Note: the PDK is modified. The flow below ran on ASAP7 with modified .lib files, in which the cells' delays, pin capacitances and power were randomly rescaled. The results are therefore not those of the original ASAP7. The other PDK files (.lef, .gds, wire RC) are unchanged.

`config.mk`:
```
export PLATFORM = asap7
export DESIGN_NAME = p_mul_radix
export DESIGN_NICKNAME = d
export VERILOG_FILES = /design/src/rtl/p_mul_pkg.sv /design/src/rtl/p_mul_step.sv /design/src/rtl/p_mul_radix.sv
export SDC_FILE = /design/constraint.sdc
export NUM_CORES = 1
export LEC_CHECK = 0
export ABC_AREA = 1
export ABC_CLOCK_PERIOD_IN_PS = 1090
export BUFFER_PORTS_ARGS = -buffer_cell BUFx2_ASAP7_75t_R
export CAP_MARGIN = 30
export CORE_UTILIZATION = 50
export CORNER = WC
export CTS_CLUSTER_SIZE = 30
export DETAILED_ROUTE_END_ITERATION = 12
export PLACE_DENSITY_LB_ADDON = 0.25
export SLEW_MARGIN = 20
export SYNTH_ARGS = -nofsm -noshare
export SYNTH_HDL_FRONTEND = slang
export SYNTH_SLANG_ARGS = --single-unit
export WC_NLDM_LIB_FILES = /design/modified/asap7sc7p5t_AO_RVT_SS_nldm_211120.lib /design/modified/asap7sc7p5t_INVBUF_RVT_SS_nldm_220122.lib /design/modified/asap7sc7p5t_OA_RVT_SS_nldm_211120.lib /design/modified/asap7sc7p5t_SIMPLE_RVT_SS_nldm_211120.lib /design/modified/asap7sc7p5t_SEQ_RVT_SS_nldm_220123.lib
```
`constraint.sdc`:
```
# times in ps, capacitances in fF
create_clock -name clock -period 1090 [get_ports clock]
set_clock_uncertainty 5 [all_clocks]
set_input_delay 109 -clock clock [delete_from_list [all_inputs] [get_ports clock]]
set_output_delay 109 -clock clock [all_outputs]
set_load 0.5 [all_outputs]
```
`src/rtl/p_mul_pkg.sv`:
```
// p_mul_pkg: shared types, pack-width indices and helpers for the packed radix multiplier
package p_mul_pkg;
  localparam int PW_IDX_FULL = 0;
  localparam int PW_IDX_HALF = 1;
  localparam int PW_IDX_QUARTER = 2;
  localparam int PW_IDX_EIGHTH = 3;
  localparam int PW_IDX_SIXTEENTH = 4;
  localparam int PW_IDX_THIRTYSECOND = 5;
  typedef enum logic [1:0] {IDLE, RUN, DONE} p_mul_state_t;
  function automatic int p_mul_steps(input int xlen, input int k, input int bps);
    return ((xlen >> k) + bps - 1) / bps;
  endfunction
  function automatic bit p_mul_xlen_ok(input int xlen);
    return xlen == 32 || xlen == 64;
  endfunction
  function automatic bit p_mul_bps_ok(input int bps);
    return bps == 1 || bps == 2 || bps == 4;
  endfunction
endpackage

```
`src/rtl/p_mul_step.sv`:
```
// p_mul_step: one accumulation step retiring up to BPS multiplier bits in every packed lane
module p_mul_step
  import p_mul_pkg::*;
#(
  parameter int XLEN = 32,
  parameter int BPS = 1,
  parameter int PWW = $clog2(XLEN)
) (
  input  logic [2*XLEN-1:0] i_acc,
  input  logic [2*XLEN-1:0] i_mcand,
  input  logic [XLEN-1:0]   i_mplier,
  input  logic [PWW-1:0]    i_pw,
  input  logic              i_clmul,
  output logic [2*XLEN-1:0] o_acc
);
  logic [PWW-1:0][2*XLEN-1:0] w_nxt;
  logic w_unused;
  assign w_unused = ^i_mplier;
  for (genvar k = 0; k < PWW; k++) begin : g_k
    localparam int W = XLEN >> k;
    localparam int B = BPS < W ? BPS : W;
    logic [2*XLEN-1:0] w_n;
    logic [2*W-1:0] w_m, w_p;
    // multiplicand and multiplier arrive pre-shifted, so each lane reads its bits at offset 0
    always_comb begin
      w_n = '0;
      w_m = '0;
      w_p = '0;
      for (int i = 0; i < XLEN / W; i++) begin
        w_m = i_mcand[2*W*i +: 2*W];
        w_p = '0;
        for (int j = 0; j < B; j++)
          if (i_mplier[W*i+j]) w_p = i_clmul ? w_p ^ (w_m << j) : w_p + (w_m << j);
        w_n[2*W*i +: 2*W] = i_clmul ? i_acc[2*W*i +: 2*W] ^ w_p : i_acc[2*W*i +: 2*W] + w_p;
      end
    end
    assign w_nxt[k] = w_n;
  end
  always_comb begin
    o_acc = i_acc;
    for (int k = 0; k < PWW; k++)
      if (i_pw == (PWW'(1) << k)) o_acc = w_nxt[k];
  end
endmodule

```
`src/rtl/p_mul_radix.sv`:
```
// p_mul_radix: multi-cycle packed integer/carry-less multiplier retiring BPS multiplier bits per step
module p_mul_radix
  import p_mul_pkg::*;
#(
  parameter int XLEN = 32,
  parameter int BPS = 1,
  parameter int PWW = $clog2(XLEN)
) (
  input  logic            clock,
  input  logic            resetn,
  input  logic            valid,
  output logic            ready,
  input  logic            mul_l,
  input  logic            mul_h,
  input  logic            clmul,
  input  logic [PWW-1:0]  pw,
  input  logic [XLEN-1:0] crs1,
  input  logic [XLEN-1:0] crs2,
  output logic [XLEN-1:0] result
);
  p_mul_state_t r_state, w_state_nxt;
  logic [PWW-1:0] r_pw;
  logic r_mul_h, r_clmul;
  logic [6:0] r_cnt;
  logic [2*XLEN-1:0] r_acc, r_mcand, w_acc_nxt, w_mcand_lay;
  logic [XLEN-1:0] r_mplier, w_res;
  logic [PWW-1:0][2*XLEN-1:0] w_lay;
  logic [PWW-1:0][XLEN-1:0] w_sel;
  logic w_last, w_unused;
  assign w_unused = mul_l;
  if (!p_mul_xlen_ok(XLEN) || !p_mul_bps_ok(BPS)) begin : g_bad_cfg
    $error("p_mul_radix: XLEN must be 32 or 64 and BPS 1, 2 or 4");
  end
  // each lane's multiplicand sits zero-extended in its own 2W-bit field, matching the accumulator layout
  for (genvar k = 0; k < PWW; k++) begin : g_k
    localparam int W = XLEN >> k;
    for (genvar i = 0; i < XLEN / W; i++) begin : g_i
      assign w_lay[k][2*W*i +: 2*W] = {{W{1'b0}}, crs1[W*i +: W]};
      assign w_sel[k][W*i +: W] = r_mul_h ? r_acc[2*W*i+W +: W] : r_acc[2*W*i +: W];
    end
  end
  always_comb begin
    w_mcand_lay = '0;
    w_res = '0;
    w_last = r_cnt == 7'd0;
    for (int k = 0; k < PWW; k++) begin
      if (pw == (PWW'(1) << k)) w_mcand_lay = w_lay[k];
      if (r_pw == (PWW'(1) << k)) begin
        w_res = w_sel[k];
        w_last = r_cnt == 7'(p_mul_steps(XLEN, k, BPS) - 1);
      end
    end
  end
  always_comb begin
    w_state_nxt = r_state;
    w_state_nxt = r_state == IDLE ? (valid ? RUN : IDLE) :
                  r_state == RUN  ? (!valid ? IDLE : w_last ? DONE : RUN) : IDLE;
  end
  assign ready = r_state == DONE;
  assign result = ready ? w_res : '0;
  p_mul_step #(.XLEN(XLEN), .BPS(BPS), .PWW(PWW)) u_step (
    .i_acc(r_acc),
    .i_mcand(r_mcand),
    .i_mplier(r_mplier),
    .i_pw(r_pw),
    .i_clmul(r_clmul),
    .o_acc(w_acc_nxt)
  );
  always_ff @(posedge clock or negedge resetn)
    if (!resetn) r_state <= IDLE;
    else r_state <= w_state_nxt;
  // operands shift globally; no lane ever consumes bits that crossed in from a neighbour
  always_ff @(posedge clock or negedge resetn)
    if (!resetn) begin
      r_pw <= '0;
      r_mul_h <= 1'b0;
      r_clmul <= 1'b0;
      r_cnt <= '0;
      r_acc <= '0;
      r_mcand <= '0;
      r_mplier <= '0;
    end else if (r_state == IDLE && valid) begin
      r_pw <= pw;
      r_mul_h <= mul_h;
      r_clmul <= clmul;
      r_cnt <= '0;
      r_acc <= '0;
      r_mcand <= w_mcand_lay;
      r_mplier <= crs2;
    end else if (r_state == RUN) begin
      r_acc <= w_acc_nxt;
      r_mcand <= r_mcand << BPS;
      r_mplier <= r_mplier >> BPS;
      r_cnt <= r_cnt + 7'd1;
    end
endmodule

```
`asap7_excerpts/config.mk`:
```
# Excerpt of asap7/config.mk
# The design's config.mk overrides what is set with ?=.
export DONT_USE_CELLS          = *x1p*_ASAP7* *xp*_ASAP7*
export DONT_USE_CELLS          += SDF* ICG*
export IO_PLACER_H             ?= M4
export IO_PLACER_V             ?= M5
export MIN_ROUTING_LAYER       ?= M2
export MIN_CLK_ROUTING_LAYER   ?= M4
export MAX_ROUTING_LAYER       ?= M7
```
`asap7_excerpts/tech.lef`:
```
# Excerpt of asap7/lef/asap7_tech_1x_201209.lef
LAYER M1
  TYPE ROUTING ;
  DIRECTION VERTICAL ;
  PITCH 0.036 ;
  WIDTH 0.018 ;
END M1
LAYER M2
  TYPE ROUTING ;
  DIRECTION HORIZONTAL ;
  WIDTH 0.018 ;
  PITCH 0.045 0.036 ;
END M2
LAYER M3
  TYPE ROUTING ;
  DIRECTION VERTICAL ;
  PITCH 0.036 ;
  WIDTH 0.018 ;
END M3
LAYER M4
  TYPE ROUTING ;
  DIRECTION HORIZONTAL ;
  PITCH 0.048 ;
  WIDTH 0.024 ;
END M4
LAYER M5
  TYPE ROUTING ;
  DIRECTION VERTICAL ;
  PITCH 0.048 ;
  WIDTH 0.024 ;
END M5
LAYER M6
  TYPE ROUTING ;
  DIRECTION HORIZONTAL ;
  PITCH 0.064 ;
  WIDTH 0.032 ;
END M6
LAYER M7
  TYPE ROUTING ;
  DIRECTION VERTICAL ;
  PITCH 0.064 ;
  WIDTH 0.032 ;
  TYPE ROUTING ;
  DIRECTION VERTICAL ;
END M7
# Excerpt of asap7/lef/asap7sc7p5t_28_R_1x_220121a.lef
SITE asap7sc7p5t
  CLASS CORE ;
  SIZE 0.054 BY 0.270 ;
END asap7sc7p5t
```
`asap7_excerpts/setRC.tcl`:
```
# Excerpt of asap7/setRC.tcl
# kohm/um and fF/um, for estimates until the routed wires are extracted.
set_layer_rc -layer M2 -resistance 4.62311E-02 -capacitance 1.84542E-01
set_layer_rc -layer M3 -resistance 3.63251E-02 -capacitance 1.53955E-01
set_layer_rc -layer M4 -resistance 2.03083E-02 -capacitance 1.89434E-01
set_layer_rc -layer M5 -resistance 1.93005E-02 -capacitance 1.71593E-01
set_layer_rc -layer M6 -resistance 1.18619E-02 -capacitance 1.76146E-01
set_layer_rc -layer M7 -resistance 1.25311E-02 -capacitance 1.47030E-01
set_wire_rc -signal -resistance 3.23151E-02 -capacitance 1.73323E-01
set_wire_rc -clock -resistance 5.13971E-02 -capacitance 1.44549E-01
```
`asap7_excerpts/modified/cells.lib`:
```
/* modified .lib: these are not the original PDK's values */
/* An excerpt, not the whole library; the values are the modified ones that the flow read. It holds,
   for a selection of cell families, the type with the most instances after synthesis of the first
   run. Some cells of the worst setup path after layout of the first run are included. Some of that
   path's arcs have their delay table, with only the index points near the path's slews and loads.
   Of an arc's conditions, only those that set its delay on the path are kept. Further tables are
   examples, with their first few index points only. Units and nominal conditions, the same in each
   file, are given once. Everything else is left out. */
/* /design/modified/asap7sc7p5t_AO_RVT_SS_nldm_211120.lib (modified) */
library (asap7sc7p5t_AO_RVT_SS_nldm_211120) {
  delay_model : table_lookup;
  capacitive_load_unit (1,ff);
  leakage_power_unit : "1pW";
  time_unit : "1ps";
  voltage_unit : "1V";
  nom_voltage : 0.63;
  lu_table_template (delay_template_7x7_x1) {
    variable_1 : input_net_transition;
    variable_2 : total_output_net_capacitance;
  }
  power_lut_template (power_template_7x7_x1) {
    variable_1 : input_transition_time;
    variable_2 : total_output_net_capacitance;
  }
  cell (AO21x1_ASAP7_75t_R) {
    area : 0.08748;
    leakage_power () {
      value : 2265.71;
    }
    pin (Y) {
      direction : output;
      function : "(A1 * A2) + (B)";
      internal_power () {
        related_pin : "B";
        when : "(!A1 * !A2)";
        rise_power (power_template_7x7_x1) {
          index_1 ("5, 10");
          index_2 ("0.72, 1.44");
          values ( \
            "0.0610999, 0.0631042", \
            "0.05933, 0.0614119" \
          );
        }
      }
    }
    pin (A1) {
      direction : input;
      capacitance : 0.668858;
    }
    pin (A2) {
      direction : input;
      capacitance : 0.686728;
    }
    pin (B) {
      direction : input;
      capacitance : 0.687883;
    }
  }
  cell (AOI21x1_ASAP7_75t_R) {
    area : 0.11664;
    pin (Y) {
      direction : output;
      function : "(!A1 * !B) + (!A2 * !B)";
      timing () {
        related_pin : "A2";
        timing_sense : negative_unate;
        timing_type : combinational;
        cell_rise (delay_template_7x7_x1) {
          index_1 ("40, 80");
          index_2 ("1.44, 2.88");
          values ( \
            "36.9383, 49.4114", \
            "45.7962, 60.843" \
          );
        }
      }
    }
    pin (A1) {
      direction : input;
      capacitance : 1.33828;
    }
    pin (A2) {
      direction : input;
      capacitance : 1.15096;
    }
    pin (B) {
      direction : input;
      capacitance : 1.38626;
    }
  }
}
/* /design/modified/asap7sc7p5t_INVBUF_RVT_SS_nldm_220122.lib (modified) */
library (asap7sc7p5t_INVBUF_RVT_SS_nldm_211120) {
  lu_table_template (delay_template_7x7_x1) {
    variable_1 : input_net_transition;
    variable_2 : total_output_net_capacitance;
  }
  cell (BUFx2_ASAP7_75t_R) {
    area : 0.0729;
    leakage_power () {
      value : 2489.39;
    }
    pin (Y) {
      direction : output;
      function : "A";
    }
    pin (A) {
      direction : input;
      capacitance : 0.56728;
    }
  }
  cell (BUFx6f_ASAP7_75t_R) {
    area : 0.1458;
    pin (Y) {
      direction : output;
      function : "A";
      timing () {
        related_pin : "A";
        timing_sense : positive_unate;
        timing_type : combinational;
        cell_fall (delay_template_7x7_x1) {
          index_1 ("20, 40, 80, 160");
          index_2 ("5.76, 11.52, 23.04");
          values ( \
            "49.2545, 57.8923, 73.1849", \
            "59.8172, 68.4097, 83.6477", \
            "75.711, 84.8162, 100.406", \
            "96.7483, 106.486, 122.702" \
          );
        }
      }
    }
    pin (A) {
      direction : input;
      capacitance : 1.25355;
    }
  }
  cell (INVx1_ASAP7_75t_R) {
    area : 0.04374;
    leakage_power () {
      value : 806.16;
    }
    pin (Y) {
      direction : output;
      function : "!A";
      timing () {
        related_pin : "A";
        timing_sense : negative_unate;
        timing_type : combinational;
        cell_rise (delay_template_7x7_x1) {
          index_1 ("5, 10, 20");
          index_2 ("0.72, 1.44");
          values ( \
            "17.7855, 26.1757", \
            "20.9528, 29.4009", \
            "27.2259, 35.8516" \
          );
        }
      }
    }
    pin (A) {
      direction : input;
      capacitance : 0.613492;
    }
  }
}
/* /design/modified/asap7sc7p5t_OA_RVT_SS_nldm_211120.lib (modified) */
library (asap7sc7p5t_OA_RVT_SS_nldm_211120) {
  lu_table_template (delay_template_7x7_x1) {
    variable_1 : input_net_transition;
    variable_2 : total_output_net_capacitance;
  }
  cell (OAI21x1_ASAP7_75t_R) {
    area : 0.11664;
    leakage_power () {
      value : 2863.82;
    }
    pin (Y) {
      direction : output;
      function : "(!A1 * !A2) + (!B)";
      timing () {
        related_pin : "B";
        timing_sense : negative_unate;
        timing_type : combinational;
        when : "(!A1 * A2)";
        cell_fall (delay_template_7x7_x1) {
          index_1 ("10, 20");
          index_2 ("0.72, 1.44, 2.88");
          values ( \
            "23.0617, 28.9505, 40.3877", \
            "28.9839, 34.9266, 46.2832" \
          );
        }
      }
    }
    pin (A1) {
      direction : input;
      capacitance : 0.976828;
    }
    pin (A2) {
      direction : input;
      capacitance : 0.830649;
    }
    pin (B) {
      direction : input;
      capacitance : 1.10918;
    }
  }
}
/* /design/modified/asap7sc7p5t_SIMPLE_RVT_SS_nldm_211120.lib (modified) */
library (asap7sc7p5t_SIMPLE_RVT_SS_nldm_211120) {
  lu_table_template (delay_template_7x7_x1) {
    variable_1 : input_net_transition;
    variable_2 : total_output_net_capacitance;
  }
  power_lut_template (power_template_7x7_x1) {
    variable_1 : input_transition_time;
    variable_2 : total_output_net_capacitance;
  }
  cell (AND2x2_ASAP7_75t_R) {
    area : 0.08748;
    leakage_power () {
      value : 2552.06;
    }
    pin (Y) {
      direction : output;
      function : "(A * B)";
      timing () {
        related_pin : "B";
        timing_sense : positive_unate;
        timing_type : combinational;
        cell_fall (delay_template_7x7_x1) {
          index_1 ("40, 80");
          index_2 ("2.88, 5.76");
          values ( \
            "46.8902, 55.0147", \
            "58.8024, 67.2585" \
          );
        }
      }
      internal_power () {
        related_pin : "B";
        rise_power (power_template_7x7_x1) {
          index_1 ("5, 10, 20");
          index_2 ("1.44, 2.88, 5.76");
          values ( \
            "0.0985821, 0.102878, 0.106692", \
            "0.0973765, 0.101387, 0.105306", \
            "0.0948553, 0.09857, 0.102271" \
          );
        }
      }
    }
    pin (A) {
      direction : input;
      capacitance : 0.429596;
    }
    pin (B) {
      direction : input;
      capacitance : 0.470772;
    }
  }
  cell (MAJx2_ASAP7_75t_R) {
    area : 0.13122;
    leakage_power () {
      value : 4143.6;
    }
    pin (Y) {
      direction : output;
      function : "(A * B) + (A * C) + (B * C)";
      timing () {
        related_pin : "A";
        timing_sense : positive_unate;
        timing_type : combinational;
        cell_rise (delay_template_7x7_x1) {
          index_1 ("5, 10");
          index_2 ("1.44, 2.88, 5.76");
          values ( \
            "43.7598, 51.8873, 65.9618", \
            "45.8649, 53.9697, 68.0613" \
          );
        }
      }
    }
    pin (A) {
      direction : input;
      capacitance : 0.622586;
    }
    pin (B) {
      direction : input;
      capacitance : 1.17178;
    }
    pin (C) {
      direction : input;
      capacitance : 0.988536;
    }
  }
  cell (NAND2x1_ASAP7_75t_R) {
    area : 0.08748;
    leakage_power () {
      value : 1937.81;
    }
    pin (Y) {
      direction : output;
      function : "(!A) + (!B)";
      timing () {
        related_pin : "A";
        timing_sense : negative_unate;
        timing_type : combinational;
        cell_rise (delay_template_7x7_x1) {
          index_1 ("5, 10");
          index_2 ("0.72, 1.44, 2.88");
          values ( \
            "24.003, 31.614, 46.5153", \
            "26.6395, 34.3159, 49.279" \
          );
        }
      }
    }
    pin (A) {
      direction : input;
      capacitance : 1.19312;
    }
    pin (B) {
      direction : input;
      capacitance : 1.19253;
    }
  }
  cell (NOR2x1_ASAP7_75t_R) {
    area : 0.08748;
    leakage_power () {
      value : 2258.73;
    }
    pin (Y) {
      direction : output;
      function : "(!A * !B)";
      timing () {
        related_pin : "B";
        timing_sense : negative_unate;
        timing_type : combinational;
        cell_rise (delay_template_7x7_x1) {
          index_1 ("20, 40");
          index_2 ("0.72, 1.44");
          values ( \
            "22.4588, 28.8961", \
            "27.8708, 36.5322" \
          );
        }
      }
    }
    pin (A) {
      direction : input;
      capacitance : 0.987215;
    }
    pin (B) {
      direction : input;
      capacitance : 1.00344;
    }
  }
  cell (OR3x1_ASAP7_75t_R) {
    area : 0.08748;
    leakage_power () {
      value : 2139.1;
    }
    pin (Y) {
      direction : output;
      function : "(A) + (B) + (C)";
      timing () {
        related_pin : "A";
        timing_sense : positive_unate;
        timing_type : combinational;
        cell_fall (delay_template_7x7_x1) {
          index_1 ("80, 160");
          index_2 ("0.72, 1.44");
          values ( \
            "92.5178, 101.984", \
            "113.332, 122.753" \
          );
        }
      }
    }
    pin (A) {
      direction : input;
      capacitance : 0.499753;
    }
    pin (B) {
      direction : input;
      capacitance : 0.464922;
    }
    pin (C) {
      direction : input;
      capacitance : 0.465396;
    }
  }
  cell (TIEHIx1_ASAP7_75t_R) {
    area : 0.04374;
    leakage_power () {
      value : 2.30218;
    }
    pin (H) {
      direction : output;
      function : "1";
    }
  }
  cell (XNOR2x2_ASAP7_75t_R) {
    area : 0.16038;
    pin (Y) {
      direction : output;
      function : "(A * B) + (!A * !B)";
      timing () {
        related_pin : "B";
        timing_sense : negative_unate;
        timing_type : combinational;
        when : "!A";
        cell_fall (delay_template_7x7_x1) {
          index_1 ("80, 160");
          index_2 ("1.44, 2.88, 5.76");
          values ( \
            "87.7481, 94.8281, 106.301", \
            "102.594, 109.678, 121.108" \
          );
        }
      }
    }
    pin (A) {
      direction : input;
      capacitance : 1.08263;
    }
    pin (B) {
      direction : input;
      capacitance : 1.03055;
    }
  }
  cell (XOR2x2_ASAP7_75t_R) {
    area : 0.16038;
    leakage_power () {
      value : 3587.77;
    }
    pin (Y) {
      direction : output;
      function : "(A * !B) + (!A * B)";
    }
    pin (A) {
      direction : input;
      capacitance : 1.01671;
    }
    pin (B) {
      direction : input;
      capacitance : 1.08139;
    }
  }
}
/* /design/modified/asap7sc7p5t_SEQ_RVT_SS_nldm_220123.lib (modified) */
library (asap7sc7p5t_SEQ_RVT_SS_nldm_220123) {
  lu_table_template (delay_template_7x7) {
    variable_1 : input_net_transition;
    variable_2 : total_output_net_capacitance;
  }
  power_lut_template (passive_power_template_7x1) {
    variable_1 : input_transition_time;
  }
  cell (DFFASRHQNx1_ASAP7_75t_R) {
    area : 0.37908;
    leakage_power () {
      value : 5405.93;
    }
    pin (QN) {
      direction : output;
      function : "IQN";
      timing () {
        related_pin : "CLK";
        timing_sense : non_unate;
        timing_type : rising_edge;
        cell_fall (delay_template_7x7) {
          index_1 ("20, 40");
          index_2 ("0.72, 1.44, 2.88");
          values ( \
            "85.0202, 94.2774, 108.339", \
            "91.8565, 101.113, 115.184" \
          );
        }
      }
    }
    pin (CLK) {
      direction : input;
      capacitance : 0.546817;
      internal_power () {
        when : "(!D * !RESETN * !SETN * !QN)";
        rise_power (passive_power_template_7x1) {
          index_1 ("5, 10, 20");
          values ( \
            "0.186796, 0.185412, 0.183221" \
          );
        }
      }
    }
    pin (D) {
      direction : input;
      capacitance : 0.665042;
    }
    pin (RESETN) {
      direction : input;
      capacitance : 0.887072;
    }
    pin (SETN) {
      direction : input;
      capacitance : 1.29328;
    }
    ff (IQN,IQNN) {
      clear : "!SETN";
      clocked_on : "CLK";
      next_state : "!D";
      preset : "!RESETN";
    }
  }
}
```
(results with the modified .lib)
======== The excerpt's cells in the synthesized netlist of the first run ========
cells by type
  cell                           count  total area (µm²)
  AO21x1                         527    46.102
  AND2x2                         435    38.054
  INVx1                          415    18.152
  NOR2x1                         353    30.880
  AOI21x1                        213    24.844
  OAI21x1                        182    21.228
  DFFASRHQNx1                    176    66.718
  BUFx2                          158    11.518
  XOR2x2                         139    22.293
  NAND2x1                        130    11.372
  OR3x1                          94     8.223
  XNOR2x2                        39     6.255
  MAJx2                          24     3.149
  BUFx6f                         2      0.292
  TIEHIx1                        1      0.044
  types not in the excerpt (30)  707    79.651
  all cells                      3,595  388.776

======== Slew, load and delay along the final worst setup path of the first run ========
Loads are pin plus wire capacitance. Wire resistance can move a delay away from a plain table lookup.
start of the path
  path type ............................... register to register
  launch clock arrival .................... 204.7 ps
arcs
  cell         timing arc  transitions   wire delay to the input (ps)  slew at the input (ps)  load capacitance (fF)  cell delay (ps)
  DFFASRHQNx1  CLK to QN   rise to fall  0.0                           37.9                    2.09                   106.7
  BUFx6f       A to Y      fall to fall  0.2                           52.1                    19.51                  78.2
  BUFx6f       A to Y      fall to fall  2.3                           71.3                    7.00                   74.0
  NOR2x2       A to Y      fall to rise  0.2                           32.9                    1.68                   29.2
  NOR2x1       B to Y      rise to fall  0.1                           49.9                    2.74                   49.1
  NOR2x1       A to Y      fall to rise  0.2                           75.9                    3.24                   64.2
  AND2x2       B to Y      rise to rise  0.2                           84.1                    3.35                   57.8
  AND2x2       B to Y      rise to rise  1.0                           35.1                    1.19                   37.7
  AND2x2       B to Y      rise to rise  0.1                           17.4                    1.15                   31.8
  OAI21x1      B to Y      rise to fall  0.1                           17.0                    1.17                   30.9
  AND2x2       B to Y      fall to fall  0.1                           42.1                    4.32                   51.1
  NOR2x1       B to Y      fall to rise  1.1                           32.1                    1.05                   29.3
  NOR2x1       B to Y      rise to fall  0.1                           39.7                    3.01                   46.7
  OR3x1        A to Y      fall to fall  0.6                           83.5                    1.41                   102.5
  AOI21x1      A2 to Y     fall to rise  0.1                           43.8                    2.21                   44.4
  XNOR2x2      B to Y      rise to fall  0.5                           91.9                    1.24                   88.9
  OAI21x1      A2 to Y     fall to rise  0.2                           23.7                    1.87                   48.4
  AOI21x1      A2 to Y     rise to fall  0.3                           125.8                   0.91                   39.9
  OAI21x1      A2 to Y     fall to rise  0.1                           44.8                    0.78                   42.9
at the end point
  arrival ................................. 1,265.7 ps
  data required time ...................... 1,242.8 ps
  slack ................................... -22.8 ps

(results with the modified .lib)
==> flow_metrics.py, run 1 <==
metrics = {
    "timing": {
        "final.hold.worst_slack_ps": 7.448,
        "timing.fmax_mhz": 898.6,
        "grt_setup_unrepaired": "yes",
        "timing.final.crit_share_pct": 102.1,
        "setup-tns-final_ps": -137.7,
        "final_critical_path_required_period_ps": 1113,
        "final.setup.worst_slack_ps": -22.83,
        "maxSlewViolCount": 0,
        "worst_slew_pin_slew_ps": 252.6,
        "relSlewSlack_pct": 21.06,
        "timing.final.hold_violations": 0,
        "setup_violations": 13,
    },
    "detailed_routing": {
        "wirelength_m2_um": 4167,
        "vias": 35300,
        "route.detailed.vias_per_inst": 8.211,
        "wl_m4_um": 2373,
        "wire_per_inst_um": 2.903,
        "wl_um": 12480,
        "route.m3.wl_um": 5720,
        "route.antenna.remaining_nets": 0,
        "dr.first_iter.drc_count": 793,
        "drt-pass1-iter-count": 4,
        "drt_drc_violations_left": 0,
    },
    "worst_hold_path": {
        "worstHoldPathType": "in -> reg",
        "holdCritStartpoint": "crs2[20]",
        "worst_hold_path.endpoint": "r_mplier[20]",
        "worst_hold_path.num_cells": 4,
    },
    "floorplan": {
        "dieHeight_um": 29.88,
        "placementRows": 102,
        "io-pin-count": 108,
        "coreArea_sq_um": 765.9,
        "initial_utilization_pct": 50.76,
        "floorplan.die_area_sq_um": 893.1,
        "chipWidth_um": 29.88,
    },
    "worst_setup_path": {
        "cp.required_ps": 1243,
        "r2r.worst_path.cells": 18,
        "arrival_ps": 1266,
        "largest_fanout_on_the_critical_path": 13,
        "crit-reg2reg-launch": "r_mplier[0]",
        "timing.critical_path.to_type": "register",
        "regToRegEndpoint": "r_acc[54]",
        "start_kind": "register",
        "crit_type": "reg -> reg",
        "timing.reg2reg.setup_slack_ps": -23,
    },
    "power": {
        "power.density_mw_per_mm2": 5005,
        "worst_ir_drop_vdd_mv": 2.752,
        "power.leakage_nw": 7156,
    },
    "clock_tree": {
        "cts-htree-levels": 4,
        "cts.clk_slew.worst_paths_ps": 39,
        "tritoncts.num_buffers": 17,
        "cts_max_path_buffers": 2,
        "worst_skew_pair.late_latency_ps": 206,
        "tritoncts_sinks": 176,
        "cts_tree": "done",
        "cts-root-buf": "BUFx8",
    },
    "cells_and_area": {
        "antennaDiodeCount": 0,
        "syn_to_final_growth_pct": 11.51,
        "post-route-util_pct": 56.60,
        "design.final.nets": 4110,
        "fillers": 4582,
        "layout-drive-gt1-share_pct": 34.01,
    },
    "global_routing": {
        "grt_overflow": 0,
        "grt_max_degree": 75,
        "grt_pass1_vias": 29310,
        "grt_pass1_wl_um": 17690,
        "globalRouteTotalUtil_pct": 16.30,
    },
    "logic_synthesis": {
        "synth_seq_area_share_pct": 17.16,
        "count_of_mapped_cells_out_of_synthesis": 3595,
        "proportion_of_register_bits_with_asynchronous_set_or_reset_after_synthesis_pct": 100.0,
        "dominantRegCellSynth": "DFFASRHQNx1",
        "synth.ff_latch_count": 176,
        "netlist_area_before_placement_sq_um": 388.8,
        "synthesis.yosys.warnings": 1,
        "post_synth.cell_area_avg_sq_um": 0.1081,
        "synth.distinct_cells": 45,
    },
    "placement": {
        "dp_hpwl_um": 10110,
        "finalWeightedCongestion": 0.6713,
        "dp_slack_ps": -15.89,
        "number_of_i_o_port_buffers": 106,
    },
    "status": {
        "outcome": "complete, but fails checks",
        "failed_checks": "negative setup slack",
    },
    "flow_run": {
        "cap_violations": 0,
    },
}
==> per-layer routing <==
| metal | global-route usage [%] | share of wire, % | vias to the layer above |
|---|---|---|---|
| M1 | - | - | 12830 |
| M5 | 2.091 | 1.6 | 12 |
| M2 | 39.19 | 33 | 19050 |
| M4 | 7.044 | 19 | 192 |
| M6 | 0.1315 | 0.17 | 0 |
| M3 | 31.31 | 46 | 3210 |
| M7 | 0 | 0 | - |
==> worst max path at each step <==
stage | start | endpoint | slack [ps] | cells past startpoint
floorplan | r_mplier[4] | r_acc[13] | 19 | 14
global placement | r_mplier[0] | r_acc[56] | -11 | 15
detailed placement | r_mplier[0] | r_acc[56] | -16 | 15
CTS | r_mplier[0] | r_acc[62] | -15 | 19
global route | r_mplier[0] | r_acc[59] | -47 | 17
finish | r_mplier[0] | r_acc[54] | -23 | 18
==> timing repair <==
action | 4_1_cts | 5_1_grt
setup endpoints to repair | 37 | 30
hold buffers | 59 | 0
gates cloned | 1 | 0
pin swaps | 3 | 10
setup buffers | 3 | 9
endpoints found under the hold margin | 89 | 0
==> metrics by stage <==
step	cells	power [W]	area [sq um]
floorplan	3770	0.001646	396.4
global route	4299	0.002230	433.5
global placement	4184	0.001930	416.5
finish	4299	0.002170	433.5
detailed placement	4188	0.001943	417.0
CTS	4283	0.002122	431.4
==> cell usage in the layout, fill, tap and decap left out, types with 7 or more instances in the layout <==
cell,count
AND3x1,218
AO22x1,13
OA21x2,140
AOI22x1,54
TIEHIx1,176
OR3x1,94
OA211x2,40
INVx3,10
INVx2,17
BUFx2,357
BUFx16f,17
OR2x2,7
DFFASRHQNx1,176
NOR2x1,348
BUFx3,31
OAI21x1,182
NAND2x1,129
AND4x1,18
MAJx2,24
AND2x4,10
XOR2x2,139
OAI22x1,50
AND2x2,434
BUFx5,10
OA22x2,18
XNOR2x2,39
NOR2x2,21
INVx1,395
AO221x1,12
BUFx6f,18
AO21x1,526
AOI21x1,213
AO32x1,38
==> final cells by class <==
cell class	instances	area, sq um	area share [%]
tie cells	176	7.698	1.776
well taps	256	7.465	1.722
flip-flops and latches	176	66.72	15.39
clock inverters	13	3.426	0.7903
multi-input cells	2804	288.2	66.48
repair buffers	428	34.92	8.055
inverters	426	19.48	4.493
clock buffers	19	5.540	1.278
repair inverters	1	0.08748	0.02018
==> logic make-up after synthesis <==
| logic type | share of synthesized area, % |
|---|---|
| fa+ha+maj | 1.073 |
| other cells | 0.01125 |
| simple gates | 29.92 |
| flops | 17.16 |
| buf+inv | 8.847 |
| xor+xnor | 7.478 |
| compound gates | 35.51 |
==> flip-flops by register name, summed over array words and instances (netlist names) <==
| signal | flops |
|---|---|
| r_acc | 64 |
| r_mcand | 64 |
| r_mplier | 32 |
| r_cnt | 7 |
| r_pw | 5 |
| r_state | 2 |
| r_clmul | 1 |
| r_mul_h | 1 |
==> report_power, final <==
group / leakage [nW] / internal, W / total, W / switching, W
Combinational: 6430 / 0.000591 / 0.00167 / 0.00108
Clock: 192 / 0.0000824 / 0.000170 / 0.0000879
Sequential: 537 / 0.000207 / 0.000327 / 0.000119
==> Yosys cell counts (all sizes together) (38+ instances only) <==
cell type / instances / area, sq um
AND2: 444 / 39.37
AND3: 223 / 19.54
AO21: 529 / 46.31
AO32: 38 / 4.432
AOI21: 213 / 24.84
AOI22: 54 / 7.873
BUF: 188 / 15.57
DFFASRHQN: 176 / 66.72
INV: 426 / 18.82
NAND2: 131 / 11.52
NOR2: 369 / 33.21
OA21: 140 / 14.29
OA211: 40 / 4.666
OAI21: 182 / 21.23
OAI22: 50 / 7.290
OR3: 94 / 8.223
XNOR2: 42 / 6.780
XOR2: 139 / 22.29
==> critical path: stages (launching register included) <==
cell	delay, ps
DFFASRHQNx1	107
BUFx6f	78
BUFx6f	74
NOR2x2	29
NOR2x1	49
NOR2x1	64
AND2x2	58
AND2x2	38
AND2x2	32
OAI21x1	31
AND2x2	51
NOR2x1	29
NOR2x1	47
OR3x1	103
AOI21x1	44
XNOR2x2	89
OAI21x1	48
AOI21x1	40
OAI21x1	43
(Power assumes the default switching activity.)
==> run 2, diff against run 1 <==
--- a/config.mk
+++ b/config.mk
@@ -9,7 +9,9 @@
 export ABC_CLOCK_PERIOD_IN_PS = 1090
 export BUFFER_PORTS_ARGS = -buffer_cell BUFx2_ASAP7_75t_R
 export CAP_MARGIN = 30
-export CORE_UTILIZATION = 50
+export CELL_PAD_IN_SITES_DETAIL_PLACEMENT = 0
+export CELL_PAD_IN_SITES_GLOBAL_PLACEMENT = 1
+export CORE_UTILIZATION = 45
 export CORNER = WC
 export CTS_CLUSTER_SIZE = 30
 export DETAILED_ROUTE_END_ITERATION = 12
(results with the modified .lib)
==> flow_metrics.py, run 2 (synthesis results as in run 1) <==
metrics = {
    "detailed_routing": {
        "drt-pass1-iter-count": 4,
        "wire_per_inst_um": 3.037,
        "dr.first_iter.drc_count": 795,
        "wl_um": 13340,
        "route.detailed.vias_per_inst": 8.087,
        "vias": 35530,
        "route.antenna.remaining_nets": 0,
        "drt_drc_violations_left": 0,
    },
    "floorplan": {
        "io-pin-count": 108,
        "chipWidth_um": 31.39,
        "coreArea_sq_um": 855.0,
        "dieHeight_um": 31.39,
        "floorplan.die_area_sq_um": 985.5,
        "placementRows": 108,
        "initial_utilization_pct": 45.47,
    },
    "timing": {
        "final.setup.worst_slack_ps": -21.17,
        "relSlewSlack_pct": 24.07,
        "grt_setup_unrepaired": "yes",
        "setup_violations": 9,
        "maxSlewViolCount": 0,
        "timing.fmax_mhz": 900.0,
        "timing.final.hold_violations": 0,
        "worst_slew_pin_slew_ps": 243.0,
        "setup-tns-final_ps": -101.9,
        "timing.final.crit_share_pct": 101.9,
        "final_critical_path_required_period_ps": 1111,
    },
    "global_routing": {
        "globalRouteTotalUtil_pct": 15.55,
        "grt_overflow": 0,
        "grt_max_degree": 58,
        "grt_pass1_wl_um": 18550,
        "grt_pass1_vias": 29400,
    },
    "clock_tree": {
        "tritoncts_sinks": 176,
        "cts.clk_slew.worst_paths_ps": 39,
        "worst_skew_pair.late_latency_ps": 207,
        "cts-htree-levels": 4,
        "cts_max_path_buffers": 2,
        "cts_tree": "done",
        "cts-root-buf": "BUFx8",
        "tritoncts.num_buffers": 17,
    },
    "worst_setup_path": {
        "r2r.worst_path.cells": 17,
        "arrival_ps": 1264,
        "regToRegEndpoint": "r_acc[50]",
        "crit-reg2reg-launch": "r_mplier[0]",
        "start_kind": "register",
        "timing.reg2reg.setup_slack_ps": -21,
        "timing.critical_path.to_type": "register",
        "cp.required_ps": 1242,
        "largest_fanout_on_the_critical_path": 5,
        "crit_type": "reg -> reg",
    },
    "cells_and_area": {
        "design.final.nets": 4190,
        "layout_common_cells": "AO21x1, AND2x2, BUFx2, INVx1, NOR2x1",
        "fillers": 5130,
        "antennaDiodeCount": 0,
        "reg.largest.list": "r_acc (64), r_mcand (64), r_mplier (32)",
        "layout.cells.most_common": "AO21x1",
        "layout-drive-gt1-share_pct": 36.07,
        "syn_to_final_growth_pct": 14.21,
        "post-route-util_pct": 51.93,
        "layoutNonFillerInstCount": 4393,
    },
    "placement": {
        "finalWeightedCongestion": 0.6872,
        "number_of_i_o_port_buffers": 106,
        "number_of_placed_cells_counting_well_taps": 4244,
        "dp_hpwl_um": 10830,
    },
    "worst_hold_path": {
        "worstHoldPathType": "in -> async",
    },
    "flow_run": {
        "cap_violations": 0,
    },
    "status": {
        "failed_checks": "negative setup slack",
        "outcome": "complete, but fails checks",
    },
    "power": {
        "worst_ir_drop_vdd_mv": 2.905,
        "power.density_mw_per_mm2": 5037,
        "power.leakage_nw": 7472,
    },
}
[run 2: changes by cell type in the layout (fill, tap and decap cells not counted), sizes merged]
cell and change:
CKINVDC -1, INV +1, BUF +79
[run 2: layer usage]
layer,GRT usage [%],routed length (um),vias to the layer above
M1,-,-,12990
M2,38.56,5029,19720
M3,29.23,6037,2668
M4,6.506,2101,136
M5,1.691,150,10
M6,0,12,2
M7,0.1119,10,-
[run 2: how the worst max path moves through the flow]
stage | from | to | cells after the start
global placement | r_mplier[0] | r_acc[63] | 17
CTS | r_mplier[0] | r_acc[54] | 18
global route | r_mplier[0] | r_acc[54] | 17
detailed placement | r_mplier[0] | r_acc[63] | 17
finish | r_mplier[0] | r_acc[50] | 17
floorplan | r_mplier[4] | r_acc[13] | 14
[run 2: timing repair]
action / in CTS / in global routing
pin swaps: 3 / 79
hold buffers: 67 / 0
endpoints found under the setup margin: 49 / 47
endpoints found under the hold margin: 85 / 0
gates cloned: 0 / 5
setup buffers: 3 / 35
[run 2: per-stage QoR]
stage	hold slack (ps)	cell area [sq um]	setup slack [ps]	power, W
6_report	7.244	444.0	-21.17	0.002237
5_1_grt	0.1192	444.0	-53.40	0.002311
4_1_cts	0.002498	435.5	-22.41	0.002154
3_5_place_dp	95.13	420.9	-24.98	0.001978
3_3_place_gp	94.35	420.4	-19.20	0.001970
2_1_floorplan	76.03	396.4	18.55	0.001646
[run 2: final cells by class]
| cell class | count | area [sq um] | area share [%] |
|---|---|---|---|
| clock buffers | 18 | 5.380 | 1.212 |
| multi-input cells | 2804 | 289.7 | 65.23 |
| well taps | 271 | 7.902 | 1.780 |
| inverters | 426 | 19.61 | 4.416 |
| repair buffers | 508 | 43.92 | 9.890 |
| tie cells | 176 | 7.698 | 1.734 |
| flip-flops and latches | 176 | 66.72 | 15.03 |
| repair inverters | 1 | 0.08748 | 0.01970 |
| clock inverters | 13 | 3.062 | 0.6895 |
[run 2: worst max-delay path, stage by stage (launching register included)]
cell,delay (ps)
DFFASRHQNx1,115
BUFx6f,67
BUFx12f,52
NOR2x2,30
AND2x4,43
FAx1,53
INVx1,80
AO21x2,88
AO21x1,69
AO21x1,67
AND2x2,52
NOR2x2,38
OAI21x1,48
AO21x1,56
AND2x2,34
XOR2x2,67
AOI21x1,28
OAI21x1,60
[run 2: power breakdown]
part | leakage (nW) | switching (W) | internal, W | total, W
Combinational | 6750 | 0.00110 | 0.000635 | 0.00174
Clock | 182 | 0.0000841 | 0.0000798 | 0.000164
Sequential | 537 | 0.000122 | 0.000207 | 0.000330
Total | 7470 | 0.00131 | 0.000922 | 0.00224
==> run 3, diff against run 2 <==
--- a/config.mk
+++ b/config.mk
@@ -11,7 +11,7 @@
 export CAP_MARGIN = 30
 export CELL_PAD_IN_SITES_DETAIL_PLACEMENT = 0
 export CELL_PAD_IN_SITES_GLOBAL_PLACEMENT = 1
-export CORE_UTILIZATION = 45
+export CORE_UTILIZATION = 40
 export CORNER = WC
 export CTS_CLUSTER_SIZE = 30
 export DETAILED_ROUTE_END_ITERATION = 12
(results with the modified .lib)
==> flow_metrics.py, run 3 (synthesis results as in run 1) <==
metrics = {
    "floorplan": {
        "chipWidth_um": 33.18,
        "io-pin-count": 108,
        "floorplan.die_area_sq_mm": 0.001101,
        "placementRows": 115,
        "initial_utilization_pct": 40.26,
        "coreArea_sq_um": 965.8,
        "dieHeight_um": 33.18,
    },
    "global_routing": {
        "grt_pass1_wl_um": 18970,
        "globalRouteTotalUtil_pct": 14.32,
        "grt_max_degree": 96,
        "grt_overflow": 0,
        "grt_pass1_vias": 29560,
    },
    "worst_setup_path": {
        "regToRegEndpoint": "r_acc[53]",
        "crit-reg2reg-launch": "r_mplier[0]",
        "largest_fanout_on_the_critical_path": 10,
        "cp.required_ps": 1244,
        "timing.critical_path.to_type": "register",
        "r2r.worst_path.cells": 17,
        "crit_type": "reg -> reg",
        "timing.reg2reg.setup_slack_ps": -19,
        "slowest_delay_ps": 122,
        "arrival_ps": 1264,
        "cp_cell_sequence": "BUFx12f, INVx8, BUFx3, AND3x1, NOR2x1, BUFx3, AND2x2, AND2x2, INVx1, OAI21x1, AO21x1, NAND2x1, OAI21x1, XNOR2x2, OAI21x1, AOI21x1, OAI21x1",
        "path_common_cell": "OAI21x1",
        "worst_path_slowest_cell": "DFFASRHQNx1",
        "timing.critical_path.from": "r_mplier[0]",
        "start_kind": "register",
    },
    "worst_hold_path": {
        "worst_hold_path.endpoint": "r_mcand[32]",
        "worstHoldPathType": "in -> reg",
        "holdCritStartpoint": "crs1[16]",
        "worst_hold_path.num_cells": 4,
    },
    "detailed_routing": {
        "route.antenna.remaining_nets": 0,
        "drt_drc_violations_left": 0,
        "vias": 35760,
        "route.m3.wl_um": 6209,
        "wl_um": 13640,
        "wirelength_m2_um": 5403,
        "drt-pass1-iter-count": 5,
        "wire_per_inst_um": 3.052,
        "wl_m4_um": 1841,
        "route.detailed.vias_per_inst": 8.003,
        "dr.first_iter.drc_count": 818,
        "top_layer": "M7",
    },
    "placement": {
        "number_of_i_o_port_buffers": 106,
        "dp_hpwl_um": 11120,
        "dp_slack_ps": -8.232,
        "detailed_place.area_sq_um": 427.5,
        "finalWeightedCongestion": 0.6879,
        "number_of_placed_cells_counting_well_taps": 4329,
    },
    "cells_and_area": {
        "postLayoutCellArea_sq_um": 447.9,
        "fillers": 5560,
        "antennaDiodeCount": 0,
        "layout_common_cells": "AO21x1, BUFx2, AND2x2, INVx1, NOR2x1",
        "layoutNonFillerInstCount": 4469,
        "reg.largest.list": "r_acc (64), r_mcand (64), r_mplier (32)",
        "design.final.nets": 4248,
        "layout.cells.most_common": "AO21x1",
        "syn_to_final_growth_pct": 15.20,
        "layout-drive-gt1-share_pct": 36.67,
    },
    "clock_tree": {
        "worst_skew_pair.late_latency_ps": 210,
        "cts_max_path_buffers": 2,
        "cts.clk_slew.worst_paths_ps": 39,
        "tritoncts_sinks": 176,
        "cts-htree-levels": 4,
        "cts_tree": "done",
        "tritoncts.num_buffers": 17,
        "cts-root-buf": "BUFx8",
    },
    "timing": {
        "final.hold.worst_slack_ps": 6.168,
        "timing.fmax_mhz": 901.6,
        "grt_setup_unrepaired": "yes",
        "maxSlewViolCount": 0,
        "relSlewSlack_pct": 23.51,
        "worst_slew_pin_slew_ps": 244.8,
        "timing.final.hold_violations": 0,
        "timing.final.crit_share_pct": 101.8,
        "final.setup.worst_slack_ps": -19.18,
        "setup_violations": 9,
        "final_critical_path_required_period_ps": 1109,
    },
    "status": {
        "failed_checks": "negative setup slack",
        "outcome": "complete, but fails checks",
    },
    "flow_run": {
        "cap_violations": 0,
    },
    "power": {
        "p_total_w": 0.002253,
        "power.density_mw_per_mm2": 5030,
        "power.leakage_nw": 7590,
        "worst_ir_drop_vdd_mv": 2.632,
    },
}
[run 3: changes by cell type in the layout (fill, tap and decap cells not counted), moves of 3 or more]
cell,before,now
NOR2x2,32,27
INVx4,6,3
CKINVDCx5p33,7,3
AO21x2,10,6
AND2x2,429,432
BUFx5,7,10
BUFx6f,23,30
AO21x1,519,523
NOR2x1,337,342
NAND2x1,123,128
AND2x4,15,12
NAND2x2,8,3
BUFx12f,13,9
BUFx2,405,459
[run 3: critical path: cells and delay by family, from the launching register on]
| kind | cells | cell delay (ps) |
|---|---|---|
| compound gates | 6 | 316 |
| flops | 1 | 122 |
| buf+inv | 5 | 287 |
| xor+xnor | 1 | 69 |
| simple gates | 5 | 242 |
[run 3: per-stage QoR]
| stage | util (%) | TNS, ps |
|---|---|---|
| after CTS | 45.82 | -71.50 |
| after global placement | 44.21 | 0 |
| after detailed placement | 44.26 | -10.63 |
| after global routing | 46.38 | -601.5 |
| after floorplan | - | 0 |
| final | 46.38 | -107.8 |
[run 3: layer usage]
layer / up-vias / GRT usage (%)
M1: 13110 / -
M2: 19970 / 35.91
M3: 2533 / 27.12
M4: 137 / 5.186
M5: 12 / 1.618
M6: 4 / 0
M7: - / 0.1458
[run 3: cell type report]
| class | instances | area (sq um) | area share, % |
|---|---|---|---|
| Tap cell | 288 | 8.398 | 1.875 |
| Timing Repair Buffer | 567 | 48.39 | 10.80 |
| Clock buffer | 19 | 5.497 | 1.227 |
| Tie cell | 176 | 7.698 | 1.719 |
| Sequential cell | 176 | 66.72 | 14.90 |
| Inverter | 426 | 19.60 | 4.375 |
| Multi-Input combinational cell | 2804 | 288.9 | 64.51 |
| Clock inverter | 13 | 2.639 | 0.5892 |
[run 3: worst max path at each step]
stage           endpoint  slack (ps)  cells after the start
5_1_grt        r_acc[53]         -50                     17
4_1_cts        r_acc[54]         -15                     18
6_report       r_acc[53]         -19                     17
2_1_floorplan  r_acc[13]          19                     14
3_3_place_gp   r_acc[56]           2                     16
3_5_place_dp   r_acc[56]          -8                     16
[run 3: power by group]
part	switching, W	total [W]	internal [W]
clock network	0.0000852	0.000167	0.0000811
registers	0.000121	0.000329	0.000207
logic	0.00111	0.00176	0.000644
[run 3: what timing repair did]
| action | 4_1_cts | 5_1_grt |
|---|---|---|
| endpoints found under the hold margin | 85 | 0 |
| pin swaps | 7 | 19 |
| setup buffers | 6 | 17 |
| cloned | 0 | 3 |
| endpoints found under the setup margin | 40 | 34 |
| hold buffers | 75 | 0 |
